## config.mk

```make
export PLATFORM = asap7
export DESIGN_NAME = alu_op_sequencer_flat
export DESIGN_NICKNAME = d
export VERILOG_FILES = /design/src/rtl/alu_pkg.sv /design/src/rtl/alu_op_sequencer_if.sv /design/src/rtl/alu_op_sequencer.sv /design/src/flat_wrapper.sv
export SDC_FILE = /design/constraint.sdc
export NUM_CORES = 1
export LEC_CHECK = 0
export BUFFER_PORTS_ARGS = -buffer_cell BUFx2_ASAP7_75t_R
export CORE_ASPECT_RATIO = 2
export CORE_UTILIZATION = 48
export CORNER = WC
export DETAILED_ROUTE_END_ITERATION = 7
export PLACE_DENSITY = 0.79
export SLEW_MARGIN = 10
export SYNTH_ARGS = -nofsm -noshare
export SYNTH_HDL_FRONTEND = slang
export SYNTH_SLANG_ARGS = --single-unit
```

## constraint.sdc

```tcl
# times in ps, capacitances in fF
create_clock -name CLK -period 500 [get_ports CLK]
set_input_delay 25 -clock CLK [delete_from_list [all_inputs] [get_ports CLK]]
set_output_delay 25 -clock CLK [all_outputs]
set_load 0.5 [all_outputs]
```

## src/rtl/alu_pkg.sv

```systemverilog
// ---------------------------------------------------------------------------
// alu_pkg
//   Shared definitions for the ALU functional unit and its operation
//   sequencer: opcode constants, flag bit positions inside the 4-bit flag
//   word {rsvd/illegal, Zero, Carry, Ovf}, and the sequencer FSM encoding.
// ---------------------------------------------------------------------------
package alu_pkg;

   // Opcodes. 4'h6 is deliberately left undefined; the sequencer accepts it
   // and reports it through the ILLEGAL flag instead of trusting the ALU.
   localparam logic [3:0] INCA   = 4'h0;  // A + 1
   localparam logic [3:0] ADD    = 4'h1;  // A + B
   localparam logic [3:0] SUB    = 4'h2;  // A - B (carry = borrow)
   localparam logic [3:0] AND_OP = 4'h3;  // A & B
   localparam logic [3:0] OR_OP  = 4'h4;  // A | B
   localparam logic [3:0] XOR_OP = 4'h5;  // A ^ B
   localparam logic [3:0] UNDEF  = 4'h6;  // undefined opcode
   localparam logic [3:0] PASSB  = 4'h7;  // B
   localparam logic [3:0] NOTA   = 4'h8;  // ~A
   localparam logic [3:0] ONES   = 4'h9;  // all ones

   // Bit positions inside the 4-bit flag word.
   localparam int OVF     = 0;
   localparam int CARRY   = 1;
   localparam int ZERO    = 2;
   localparam int ILLEGAL = 3;

   // Flag word reported for the undefined opcode.
   localparam logic [3:0] ILLEGAL_FLAGS = 4'b1000;

   // Sequencer FSM encoding.
   typedef enum logic [1:0] {
      ST_IDLE = 2'd0,
      ST_EXEC = 2'd1,
      ST_RESP = 2'd2
   } seq_state_e;

endpackage

```

## src/rtl/alu_op_sequencer_if.sv

```systemverilog
// ---------------------------------------------------------------------------
// alu_op_sequencer_if
//   Bundles the request channel, the registered drive to / result from the
//   peer combinational ALU, the response channel, the sticky-zero control and
//   the completed-operation counter of alu_op_sequencer.
//
//   Handshake rule (both channels): a transfer happens on the rising clock
//   edge where VALID and READY are both high; VALID, once raised, holds its
//   payload stable until that edge; READY may depend combinationally on the
//   other side's signals.
//
//   Modports:
//     master : environment side (request producer, ALU, response consumer)
//     slave  : alu_op_sequencer side
// ---------------------------------------------------------------------------
interface alu_op_sequencer_if #(
   parameter int CNT_W = 16
);
   // request channel
   logic             REQ_VALID;
   logic             REQ_READY;
   logic [3:0]       REQ_INST;
   logic [31:0]      REQ_A;
   logic [31:0]      REQ_B;
   logic             REQ_ACC;
   // peer ALU
   logic [31:0]      ALU_A;
   logic [31:0]      ALU_B;
   logic [3:0]       ALU_INST;
   logic [31:0]      ALU_Z;
   logic [3:0]       ALU_FLAGS;
   // response channel
   logic             RSP_VALID;
   logic             RSP_READY;
   logic [31:0]      RSP_Z;
   logic [3:0]       RSP_FLAGS;
   // status
   logic             STICKY_ZERO;
   logic             STICKY_CLR;
   logic [CNT_W-1:0] OP_COUNT;

   modport master (
      output REQ_VALID, REQ_INST, REQ_A, REQ_B, REQ_ACC,
      output ALU_Z, ALU_FLAGS,
      output RSP_READY, STICKY_CLR,
      input  REQ_READY, ALU_A, ALU_B, ALU_INST,
      input  RSP_VALID, RSP_Z, RSP_FLAGS, STICKY_ZERO, OP_COUNT
   );

   modport slave (
      input  REQ_VALID, REQ_INST, REQ_A, REQ_B, REQ_ACC,
      input  ALU_Z, ALU_FLAGS,
      input  RSP_READY, STICKY_CLR,
      output REQ_READY, ALU_A, ALU_B, ALU_INST,
      output RSP_VALID, RSP_Z, RSP_FLAGS, STICKY_ZERO, OP_COUNT
   );

endinterface

```

## src/rtl/alu_op_sequencer.sv

```systemverilog
// ---------------------------------------------------------------------------
// alu_op_sequencer
//   Accepts one ALU request, registers its operands onto the peer
//   combinational ALU, captures the ALU result one cycle later and presents
//   it on the response channel until it is taken. At most one operation is
//   in flight; a new request may be accepted on the same edge the pending
//   response is taken, giving one operation per two cycles.
//
//   Ports:
//     CLK          rising-edge clock
//     RST_N        asynchronous active-low reset
//     bus          alu_op_sequencer_if.slave (request, ALU, response,
//                  sticky-zero and op-count signals)
//     dbg_state_o  current FSM state
//
//   Build option:
//     ALU_SEQ_ACC_EN  when defined, REQ_ACC=1 at accept substitutes ALU_A
//                     with an accumulator that reloads from RSP_Z at every
//                     capture. When undefined REQ_ACC is ignored.
// ---------------------------------------------------------------------------
module alu_op_sequencer
   import alu_pkg::*;
#(
   parameter int CNT_W = 16
) (
   input  logic              CLK,
   input  logic              RST_N,
   alu_op_sequencer_if.slave bus,
   output seq_state_e        dbg_state_o
);

   seq_state_e       state_q, state_d;
   logic             req_ready;
   logic             accept;
   logic             capture;
   logic             rsp_hs;

   logic [31:0]      alu_a_q, alu_a_d;
   logic [31:0]      alu_b_q, alu_b_d;
   logic [3:0]       alu_inst_q, alu_inst_d;
   logic [31:0]      rsp_z_q, rsp_z_d;
   logic [3:0]       rsp_flags_q, rsp_flags_d;
   logic             rsp_valid_q, rsp_valid_d;
   logic             sticky_q, sticky_d;
   logic [CNT_W-1:0] cnt_q, cnt_d;

   logic [31:0]      cap_z;
   logic [3:0]       cap_flags;
   logic [31:0]      a_src;

   // -----------------------------------------------------------------------
   // FSM: next state, request ready and capture strobe.
   // In RESP, READY follows RSP_READY combinationally so a new request can
   // be taken on the same edge the current response leaves.
   // -----------------------------------------------------------------------
   always_comb begin
      state_d   = state_q;
      req_ready = 1'b0;
      capture   = 1'b0;
      case (state_q)
         ST_IDLE: begin
            req_ready = 1'b1;
            if (bus.REQ_VALID) state_d = ST_EXEC;
         end
         ST_EXEC: begin
            capture = 1'b1;
            state_d = ST_RESP;
         end
         ST_RESP: begin
            req_ready = bus.RSP_READY;
            if (bus.RSP_READY) state_d = bus.REQ_VALID ? ST_EXEC : ST_IDLE;
         end
         default: state_d = ST_IDLE;
      endcase
   end

   assign accept = bus.REQ_VALID & req_ready;
   assign rsp_hs = rsp_valid_q & bus.RSP_READY;

   // -----------------------------------------------------------------------
   // Operand A source (accumulator substitution when built in).
   // -----------------------------------------------------------------------
`ifdef ALU_SEQ_ACC_EN
   logic [31:0] acc_q, acc_d;

   assign a_src = bus.REQ_ACC ? acc_q : bus.REQ_A;
   assign acc_d = capture ? cap_z : acc_q;

   always_ff @(posedge CLK or negedge RST_N) begin
      if (!RST_N) acc_q <= '0;
      else        acc_q <= acc_d;
   end
`else
   logic unused_req_acc;

   assign unused_req_acc = bus.REQ_ACC;
   assign a_src          = bus.REQ_A;
`endif

   // The undefined opcode never trusts the ALU: result 0, ILLEGAL flag only.
   always_comb begin
      if (alu_inst_q == UNDEF) begin
         cap_z     = '0;
         cap_flags = ILLEGAL_FLAGS;
      end else begin
         cap_z     = bus.ALU_Z;
         cap_flags = bus.ALU_FLAGS;
      end
   end

   // -----------------------------------------------------------------------
   // Datapath next-state.
   // -----------------------------------------------------------------------
   always_comb begin
      alu_a_d     = alu_a_q;
      alu_b_d     = alu_b_q;
      alu_inst_d  = alu_inst_q;
      rsp_z_d     = rsp_z_q;
      rsp_flags_d = rsp_flags_q;
      rsp_valid_d = rsp_valid_q;

      if (accept) begin
         alu_a_d    = a_src;
         alu_b_d    = bus.REQ_B;
         alu_inst_d = bus.REQ_INST;
      end

      if (capture) begin
         rsp_z_d     = cap_z;
         rsp_flags_d = cap_flags;
         rsp_valid_d = 1'b1;
      end else if (rsp_hs) begin
         rsp_valid_d = 1'b0;
      end

      // A zero capture in the same cycle as a clear leaves the flag set.
      sticky_d = (sticky_q & ~bus.STICKY_CLR) | (capture & cap_flags[ZERO]);
      cnt_d    = cnt_q + CNT_W'(rsp_hs);
   end

   // -----------------------------------------------------------------------
   // State registers.
   // -----------------------------------------------------------------------
   always_ff @(posedge CLK or negedge RST_N) begin
      if (!RST_N) begin
         state_q     <= ST_IDLE;
         alu_a_q     <= '0;
         alu_b_q     <= '0;
         alu_inst_q  <= '0;
         rsp_z_q     <= '0;
         rsp_flags_q <= '0;
         rsp_valid_q <= 1'b0;
         sticky_q    <= 1'b0;
         cnt_q       <= '0;
      end else begin
         state_q     <= state_d;
         alu_a_q     <= alu_a_d;
         alu_b_q     <= alu_b_d;
         alu_inst_q  <= alu_inst_d;
         rsp_z_q     <= rsp_z_d;
         rsp_flags_q <= rsp_flags_d;
         rsp_valid_q <= rsp_valid_d;
         sticky_q    <= sticky_d;
         cnt_q       <= cnt_d;
      end
   end

   assign bus.REQ_READY   = req_ready;
   assign bus.ALU_A       = alu_a_q;
   assign bus.ALU_B       = alu_b_q;
   assign bus.ALU_INST    = alu_inst_q;
   assign bus.RSP_VALID   = rsp_valid_q;
   assign bus.RSP_Z       = rsp_z_q;
   assign bus.RSP_FLAGS   = rsp_flags_q;
   assign bus.STICKY_ZERO = sticky_q;
   assign bus.OP_COUNT    = cnt_q;
   assign dbg_state_o     = state_q;

endmodule

```

## src/flat_wrapper.sv

```systemverilog
// flat-port wrapper written by rule: the top's interface ports become plain ports
module alu_op_sequencer_flat import alu_pkg::*;
#(
   parameter int CNT_W = 16
)
  (CLK, RST_N, dbg_state_o, bus_REQ_VALID, bus_REQ_INST, bus_REQ_A, bus_REQ_B, bus_REQ_ACC, bus_ALU_Z, bus_ALU_FLAGS, bus_RSP_READY, bus_STICKY_CLR, bus_REQ_READY, bus_ALU_A, bus_ALU_B, bus_ALU_INST, bus_RSP_VALID, bus_RSP_Z, bus_RSP_FLAGS, bus_STICKY_ZERO, bus_OP_COUNT);
  alu_op_sequencer_if #(.CNT_W(CNT_W)) bus_i ();
  input  logic CLK;
  input  logic RST_N;
  output seq_state_e dbg_state_o;
  input wire logic [$bits(bus_i.REQ_VALID)-1:0] bus_REQ_VALID;
  input wire logic [$bits(bus_i.REQ_INST)-1:0] bus_REQ_INST;
  input wire logic [$bits(bus_i.REQ_A)-1:0] bus_REQ_A;
  input wire logic [$bits(bus_i.REQ_B)-1:0] bus_REQ_B;
  input wire logic [$bits(bus_i.REQ_ACC)-1:0] bus_REQ_ACC;
  input wire logic [$bits(bus_i.ALU_Z)-1:0] bus_ALU_Z;
  input wire logic [$bits(bus_i.ALU_FLAGS)-1:0] bus_ALU_FLAGS;
  input wire logic [$bits(bus_i.RSP_READY)-1:0] bus_RSP_READY;
  input wire logic [$bits(bus_i.STICKY_CLR)-1:0] bus_STICKY_CLR;
  output wire logic [$bits(bus_i.REQ_READY)-1:0] bus_REQ_READY;
  output wire logic [$bits(bus_i.ALU_A)-1:0] bus_ALU_A;
  output wire logic [$bits(bus_i.ALU_B)-1:0] bus_ALU_B;
  output wire logic [$bits(bus_i.ALU_INST)-1:0] bus_ALU_INST;
  output wire logic [$bits(bus_i.RSP_VALID)-1:0] bus_RSP_VALID;
  output wire logic [$bits(bus_i.RSP_Z)-1:0] bus_RSP_Z;
  output wire logic [$bits(bus_i.RSP_FLAGS)-1:0] bus_RSP_FLAGS;
  output wire logic [$bits(bus_i.STICKY_ZERO)-1:0] bus_STICKY_ZERO;
  output wire logic [$bits(bus_i.OP_COUNT)-1:0] bus_OP_COUNT;
  assign bus_i.REQ_VALID = bus_REQ_VALID;
  assign bus_i.REQ_INST = bus_REQ_INST;
  assign bus_i.REQ_A = bus_REQ_A;
  assign bus_i.REQ_B = bus_REQ_B;
  assign bus_i.REQ_ACC = bus_REQ_ACC;
  assign bus_i.ALU_Z = bus_ALU_Z;
  assign bus_i.ALU_FLAGS = bus_ALU_FLAGS;
  assign bus_i.RSP_READY = bus_RSP_READY;
  assign bus_i.STICKY_CLR = bus_STICKY_CLR;
  assign bus_REQ_READY = bus_i.REQ_READY;
  assign bus_ALU_A = bus_i.ALU_A;
  assign bus_ALU_B = bus_i.ALU_B;
  assign bus_ALU_INST = bus_i.ALU_INST;
  assign bus_RSP_VALID = bus_i.RSP_VALID;
  assign bus_RSP_Z = bus_i.RSP_Z;
  assign bus_RSP_FLAGS = bus_i.RSP_FLAGS;
  assign bus_STICKY_ZERO = bus_i.STICKY_ZERO;
  assign bus_OP_COUNT = bus_i.OP_COUNT;
  alu_op_sequencer #(.CNT_W(CNT_W)) u_core (.CLK(CLK), .RST_N(RST_N), .bus(bus_i), .dbg_state_o(dbg_state_o));
endmodule
```

==> flow_metrics.tcl, run 1 <==
set metrics [dict create \
    wl_m2_um 654 \
    period_minus_slack_ps 444 \
    area_growth_pct 70.7 \
    place_ws_ps 71.1 \
    critPathKind "reg -> reg" \
    vias 7539 \
    grt_pass1_vias 6821 \
    synth_compound_area_share_pct 15.0 \
    drc 0 \
    required_ps 589 \
    clock.fmax_mhz 2250 \
    setup_viol 0 \
    clockRootBuffer "BUFx4" \
    finalSetupTns_ps 0 \
    power.density_mw_per_mm2 7230 \
    p_leak_uw 1.24 \
    post_cts_resized 0 \
    cts_setup_buffers 0 \
    cts_max_level 4 \
    yosysTopAreaCell "DFFASRHQNx1" \
    grt_pass1_wl_um 3350 \
    wl_m3_um 1350 \
    path_clk_slew_ps 22 \
    dr.pass1.iters 4 \
    die_height_um 19.9 \
    worstPathMaxFanout 39 \
    hold_class "in -> reg" \
    placed_area_um2 102 \
    final_nets 1290 \
    cp-end-kind "flip-flop" \
    crit_family "buffers and inverters" \
    status "completed" \
    arrival_ps 533 \
    grt_max_degree 79 \
    clock_path_buffers 2 \
    yosys_warnings 1 \
    io_pins 235 \
    clk_latency_ps 124 \
    relSlewSlack_pct 39.4 \
    n_antenna_cell 0 \
    hpwlAfterDp_um 1380 \
    gp_congestion 0.567 \
    avgRoutedWirePerCell_um 1.87 \
    crit_chain "OA21x2 > AND2x2 > BUFx5 > NOR2x1 > AO21x1 > BUFx2" \
    gr-usage-all-layers_pct 12.3 \
    postRouteWirelength_um 2480 \
    maxCapViolCount 0 \
    finalInstanceArea_um2 131 \
    hold_violations 0 \
    rows 65 \
    rsz0062_at_grt "false" \
    synth_fa_ha_area_share_pct 0 \
    grt-ovfl-total 0 \
    drv_slew 0 \
    route.antenna.remaining_nets 0 \
    synth_xor_area_share_pct 2.59 \
    synth-seq-area-share_pct 61.5 \
    finalWorstSetupSlack_ps 55.8 \
    finClkSkew_ps 9.17 \
    fin_cells 1322 \
    synth.avg_cell_area_um2 0.155 \
    synth-simple-area-share_pct 11.2 \
    cts_made_buffers 17 \
    dieArea_um2 217 \
    syn_area_um2 76.5 \
    port-buffer-count 233 \
    yosysUniqueCellTypes 21 \
    worst_pin_slew_ps 194 \
    synthTopCellsByCount "127 x INVx1, 124 x DFFASRHQNx1, 70 x NOR2x1" \
    die_w_um 10.9 \
    place_inst 965 \
    synthCells 494 \
    synth_top_flop_cell "DFFASRHQNx1" \
    coreArea_um2 155 \
    wl_m4_um 252 \
    synth.most_common_cell "INVx1" \
    vias_per_cell 5.70 \
    drtIter0Drc 134 \
    cp-start-kind "flip-flop" \
    clock_sink_count 124 \
    cpPeakStageDelay_ps 112 \
    cts_tree "done" \
    finalCritPeriodShare_pct 88.8 \
    initial_core_util_pct 49.2 \
    async_reset_ff_share_pct 100 \
    peakVddDrop_mv 3.25 \
    synth_area_leaders "DFFASRHQNx1 61%, NOR2x1 8.0%, AO21x1 7.9%" \
    cts_hold_buf 202 \
    critPathBufInv 2 \
    synth_comb_area_leader "compound AO/OA/AOI/OAI gates" \
    cp_slowest_cell "DFFASRHQNx1" \
    synth_top_area_share_pct 61.5 \
    final_layout_size_suffix_gt1_share_pct 51.7 \
    ys_seq_elements 124 \
]
==> sequential cells by signal, indices dropped and copies added, names as in the netlist <==
signal,flops
u_core.bus.RSP_FLAGS,4
u_core.bus.ALU_B,32
u_core.bus.ALU_A,32
u_core.bus.RSP_Z,32
u_core.bus.RSP_VALID,1
u_core.bus.STICKY_ZERO,1
u_core.bus.OP_COUNT,16
u_core.dbg_state_o,2
u_core.bus.ALU_INST,4
==> worst paths after layout <==
check / start / endpoint / slack [ps] / cells after the start
worst min register to register: u_core.bus.RSP_FLAGS[3] / u_core.bus.RSP_FLAGS[3] / 86 / 1
worst max-delay path: u_core.dbg_state_o[1] / u_core.bus.ALU_B[29] / 56 / 6
worst min-delay path: bus_REQ_VALID / u_core.dbg_state_o[0] / 6 / 4
max in group asynchronous: RST_N / u_core.bus.RSP_FLAGS[2] / 409 / 5
min in group asynchronous: RST_N / u_core.bus.ALU_A[26] / 8 / 5
worst max register to register: u_core.dbg_state_o[1] / u_core.bus.ALU_B[29] / 56 / 6
==> per-stage QoR <==
stage	power, uW	hold slack [ps]	util (%)
final	943	6.43	84.0
after CTS	899	-68.4	78.1
after global routing	970	2.81	84.0
after global placement	600	53.6	65.4
after detailed placement	604	55.5	65.4
after floorplan	490	-3.25	-
==> kinds of logic after synthesis <==
logic type | count (synthesis)
AO/OA/AOI/OAI | 111
XOR/XNOR | 12
buffers and inverters | 150
flip-flops | 124
other | 1
AND/OR/NAND/NOR | 96
==> power by group <==
group,switching [uW],internal (uW)
Clock,94.0,148
Combinational,147,204
Sequential,46.2,304
Total,287,655
==> tightest hold or removal path: cells and delay by family <==
kind          cells  cell delay [ps]
simple gates      1               49
buf+inv           3               75
==> layout make-up <==
cell class,count,area (um^2)
flip-flops and latches,124,47.0
clock buffers,23,4.40
inverters,127,5.55
well taps,130,3.79
fillers,488,24.9
tie cells,124,5.42
clock inverters,8,0.671
multi-input cells,219,22.0
repair buffers,567,41.7
==> layer usage <==
layer / track usage, % / share of wire [%] / up-vias
M1: - / - / 2756
M2: 20.9 / 26 / 3915
M6: 0 / 0 / 0
M5: 8.24 / 9.0 / 0
M7: 0 / 0 / -
M3: 26.9 / 54 / 679
M4: 4.27 / 10 / 189
==> layout by cell type, fill, tap and decap left out, types with 3 or more instances in the layout <==
cell and count:
OR2x2 4, OR3x1 7, OAI21x1 4, INVx1 127
DFFASRHQNx1 124, TIEHIx1 124, INVx4 6, XNOR2x1 4
XNOR2x2 8, NOR2x1 70, BUFx8 3, BUFx5 4
OR4x1 6, AO21x1 69, BUFx2 560, BUFx10 19
AO22x1 36, AND2x2 5
Power figures use the tool's default switching activity.
==> inputs of run 2 (changes only) <==
--- a/config.mk
+++ b/config.mk
@@ -10,7 +10,7 @@
 export CORE_UTILIZATION = 48
 export CORNER = WC
 export DETAILED_ROUTE_END_ITERATION = 7
-export PLACE_DENSITY = 0.79
+export PLACE_DENSITY_LB_ADDON = 0.1
 export SLEW_MARGIN = 10
 export SYNTH_ARGS = -nofsm -noshare
 export SYNTH_HDL_FRONTEND = slang
==> flow_metrics.tcl, run 2 (same netlist as run 1, synthesis figures left out) <==
set metrics [dict create \
    grt_pass1_vias 6775 \
    final_layout_size_suffix_gt1_share_pct 51.6 \
    grt_pass1_wl_um 3240 \
    rows 65 \
    cp-start-kind "flip-flop" \
    coreArea_um2 155 \
    peakVddDrop_mv 2.98 \
    initial_core_util_pct 49.2 \
    drc 0 \
    gp_congestion 0.553 \
    avgRoutedWirePerCell_um 1.73 \
    route.antenna.remaining_nets 0 \
    layout_commonest_cell "BUFx2" \
    drtIter0Drc 203 \
    final_nets 1288 \
    clock_sink_count 124 \
    cts_tree "done" \
    vias_per_cell 5.60 \
    drv_slew 0 \
    finalSetupTns_ps 0 \
    grt_max_degree 65 \
    hold_violations 0 \
    fin_cells 1319 \
    dr.pass1.iters 4 \
    die_height_um 19.9 \
    rsz0062_at_grt "false" \
    cts_setup_buffers 0 \
    clk_latency_ps 122 \
    postRouteWirelength_um 2280 \
    die_w_um 10.9 \
    critPathKind "reg -> reg" \
    finalCritPeriodShare_pct 88.4 \
    io_pins 235 \
    grt-ovfl-total 0 \
    vias 7386 \
    worstPathMaxFanout 12 \
    maxCapViolCount 0 \
    cp-end-kind "flip-flop" \
    relSlewSlack_pct 39.8 \
    path_clk_slew_ps 22 \
    final_util_pct 83.9 \
    status "completed" \
    setup_viol 0 \
    arrival_ps 530 \
    hold_class "in -> async" \
    n_fill_cell 590 \
    period_minus_slack_ps 442 \
    cts_max_level 4 \
    cts_hold_buf 202 \
    mostFrequentLayoutCells "560 x BUFx2, 127 x INVx1, 124 x DFFASRHQNx1, 124 x TIEHIx1, 70 x NOR2x1" \
    dieArea_um2 217 \
    hpwlAfterDp_um 1320 \
    place_inst 965 \
    cts_made_buffers 17 \
    worst_pin_slew_ps 193 \
    n_antenna_cell 0 \
    clock_path_buffers 2 \
    clock.fmax_mhz 2260 \
    clockRootBuffer "BUFx4" \
    power.density_mw_per_mm2 7180 \
    finClkSkew_ps 7.53 \
    r2r_cells 4 \
    ff_latch_area_um2 47.0 \
    gr-usage-all-layers_pct 11.8 \
    multiInputGateArea_um2 22.0 \
    p_leak_uw 1.24 \
    required_ps 588 \
    port-buffer-count 233 \
    area_growth_pct 70.6 \
]
## run 2: cell types whose count changed in the layout (fill, tap and decap cells not counted)
cell,previous run,this run
BUFx5,4,1
INVx3,2,5
BUFx8,3,5
BUFx6f,1,5
BUFx3,2,0
BUFx10,19,18
INVx4,6,0
## run 2: worst paths after layout
check / start / to / slack, ps
min in group CLK: bus_ALU_Z[23] / u_core.bus.RSP_Z[23] / 8
max: u_core.bus.OP_COUNT[4] / u_core.bus.OP_COUNT[13] / 58
min: RST_N / u_core.bus.ALU_A[25] / 3
max in group asynchronous: RST_N / u_core.dbg_state_o[0] / 410
min reg2reg: u_core.bus.OP_COUNT[14] / u_core.bus.OP_COUNT[15] / 104
max reg2reg: u_core.bus.OP_COUNT[4] / u_core.bus.OP_COUNT[13] / 58
## run 2: where the power goes
part / leakage, uW / total, uW / switching (uW) / internal [uW]
Clock: 0.0984 / 239 / 89.0 / 150
Sequential: 0.290 / 348 / 44.4 / 304
Combinational: 0.852 / 348 / 143 / 204
Total: 1.24 / 936 / 277 / 658
## run 2: worst max-delay path, stage by stage, from the launching register on
cell         delay, ps
DFFASRHQNx1        109
OR3x1               53
OR4x1              111
OR5x1               86
XNOR2x2             46
## run 2: cell type report
cell class | count | area share (%)
timing repair buffer | 565 | 32.0
clock inverter | 5 | 0.279
multi-input combinational | 219 | 16.9
inverter | 127 | 4.26
sequential | 124 | 36.0
clock buffer | 25 | 3.54
tap | 130 | 2.91
tie | 124 | 4.16
## run 2: stage by stage
stage          worst slack (ps)  instance area (um^2)  power, uW  hold slack (ps)
2_1_floorplan               121                  81.9        490            -3.25
3_3_place_gp               72.0                   102        600             52.4
3_5_place_dp               68.5                   102        604             54.4
4_1_cts                    60.1                   122        897            -68.6
5_1_grt                    53.4                   130        966            0.663
6_report                   57.9                   130        936             3.47
## run 2: metal layers
layer / track usage (%) / up-vias / wire length [um]
M1: - / 2751 / -
M2: 21.2 / 3891 / 642
M3: 26.2 / 596 / 1260
M4: 4.47 / 148 / 233
M5: 5.70 / 0 / 148
M6: 0 / 0 / 0
M7: 0 / - / 0
==> inputs of run 3 (changes only) <==
--- a/config.mk
+++ b/config.mk
@@ -5,6 +5,7 @@
 export SDC_FILE = /design/constraint.sdc
 export NUM_CORES = 1
 export LEC_CHECK = 0
+export ABC_AREA = 1
 export BUFFER_PORTS_ARGS = -buffer_cell BUFx2_ASAP7_75t_R
 export CORE_ASPECT_RATIO = 2
 export CORE_UTILIZATION = 48
==> flow_metrics.tcl, run 3 <==
set metrics [dict create \
    reg2reg_from "u_core.dbg_state_o[1]" \
    final_nets 1317 \
    port-buffer-count 233 \
    yosys_warnings 1 \
    synth.avg_cell_area_um2 0.148 \
    synthCells 560 \
    n_antenna_cell 0 \
    io_pins 235 \
    grt_pass1_wl_um 3710 \
    arrival_ps 567 \
    hold_class "in -> reg" \
    yosysTopAreaCell "DFFASRHQNx1" \
    period_minus_slack_ps 480 \
    r2r_cells 6 \
    synth-seq-area-share_pct 56.5 \
    clk_latency_ps 122 \
    dieArea_um2 233 \
    synth_area_leaders "DFFASRHQNx1 57%, AND2x2 7.6%, INVx1 6.7%" \
    critPathKind "reg -> reg" \
    ys_seq_elements 124 \
    total_power_uw 904 \
    hold_ws_ps 6.99 \
    cts_made_buffers 17 \
    final_layout_size_suffix_gt1_share_pct 56.0 \
    hold_path_end "u_core.bus.RSP_Z[1]" \
    vias_per_cell 5.71 \
    postRouteWirelength_um 2470 \
    fin_cells 1351 \
    synth.most_common_cell "INVx1" \
    dr.pass1.iters 4 \
    path_clk_slew_ps 21 \
    initial_core_util_pct 49.0 \
    relSlewSlack_pct 19.3 \
    yosysUniqueCellTypes 26 \
    vias 7720 \
    hpwlAfterDp_um 1510 \
    clock_sink_count 124 \
    cp-start-kind "flip-flop" \
    gp_congestion 0.565 \
    synth_top_flop_cell "DFFASRHQNx1" \
    clock_path_buffers 2 \
    grt_max_degree 69 \
    clockRootBuffer "BUFx4" \
    final_util_pct 79.1 \
    required_ps 587 \
    worstPathMaxFanout 68 \
    layout_commonest_cell "BUFx2" \
    worst_pin_slew_ps 258 \
    gr-usage-all-layers_pct 12.6 \
    die_w_um 11.3 \
    power.density_mw_per_mm2 6740 \
    finalWorstSetupSlack_ps 19.9 \
    rows 68 \
    hold_violations 0 \
    avgRoutedWirePerCell_um 1.83 \
    syn_area_um2 83.1 \
    drv_slew 0 \
    cts_tree "done" \
    synth_top_area_share_pct 56.5 \
    area_growth_pct 61.3 \
    place_ws_ps 71.6 \
    coreArea_um2 170 \
    hp-start "bus_ALU_Z[1]" \
    place_inst 1035 \
    async_reset_ff_share_pct 100 \
    status "completed" \
    maxCapViolCount 0 \
    cp-end-kind "flip-flop" \
    grt-ovfl-total 0 \
    synthTopCellsByCount "128 x INVx1, 124 x DFFASRHQNx1, 72 x AND2x2" \
    drtIter0Drc 157 \
    drc 0 \
    die_height_um 20.6 \
    mostFrequentLayoutCells "527 x BUFx2, 128 x INVx1, 124 x DFFASRHQNx1, 124 x TIEHIx1, 72 x AND2x2" \
    cts_max_level 4 \
    setup_viol 0 \
    min_path_cells 5 \
    finClkSkew_ps 8.25 \
    finalCritPeriodShare_pct 96.0 \
    peakVddDrop_mv 2.95 \
    route.antenna.remaining_nets 0 \
    grt_pass1_vias 7535 \
    p_leak_uw 1.34 \
    rrSetupSlack_ps 20 \
    timing.rr.end "u_core.bus.ALU_A[23]" \
    clock.fmax_mhz 2080 \
]
## run 3: cell types whose count changed after synthesis, moves of 11 or more
cell,change
AND2x2,+67
AND3x1,+35
NOR2x1,-49
AO22x2,+20
XOR2x2,+11
AO22x1,-22
## run 3: worst max-delay path by stage
stage                                     start              endpoint  slack [ps]  cells past startpoint
after floorplan           u_core.dbg_state_o[0]  u_core.bus.ALU_B[25]         139                      6
after global placement    u_core.dbg_state_o[1]  u_core.bus.ALU_B[13]          79                      5
after detailed placement  u_core.dbg_state_o[1]   u_core.bus.ALU_A[7]          72                      5
after CTS                 u_core.dbg_state_o[0]         bus_REQ_READY          14                      5
after global routing      u_core.dbg_state_o[0]         bus_REQ_READY          -1                      5
final                     u_core.dbg_state_o[1]  u_core.bus.ALU_A[23]          20                      6
## run 3: area by class of cell
class                   count  area, um^2
clock buffers              27        4.90
fillers                   734        35.4
inverters                 134        5.96
multi-input cells         274        27.8
flip-flops and latches    124        47.0
well taps                 136        3.97
tie cells                 124        5.42
repair buffers            532        39.1
## run 3: routing by layer
layer	routed length, um	part of all wire (%)	global-route usage, %
M6	0	0	0
M3	1360	55	28.1
M5	144	5.8	5.92
M4	281	11	5.36
M2	687	28	22.1
M7	0	0	0
## run 3: stage by stage
step	TNS, ps	cell area (um^2)
after floorplan	0	88.5
after CTS	0	129
final	0	134
after global placement	0	108
after detailed placement	0	108
after global routing	-1.23	134
## run 3: kinds of logic after synthesis
logic type                Yosys count  share of synthesized area, %
DFF                               124                          56.5
and+or+nand+nor                   150                          16.6
other                               1                        0.0526
buffers and inverters             161                          10.0
xor gates and xnor gates           11                          2.12
AOI/OAI and AO/OA                 113                          14.7
## run 3: what timing repair did
item	CTS	global route
hold buffers	214	75
hold endpoints to repair	176	40
setup buffers	0	0
## run 3: where the power goes
part / switching (uW) / leakage [uW] / total [uW] / internal (uW)
clock network: 82.8 / 0.0983 / 238 / 155
logic: 148 / 0.954 / 346 / 197
registers: 27.0 / 0.288 / 320 / 293
## run 3: critical path: stages (launching register included)
cell and delay (ps):
DFFASRHQNx1 113, NOR2x1 30, OR3x2 37, BUFx3 113, AND2x2 69, AO21x1 28, BUFx2 28
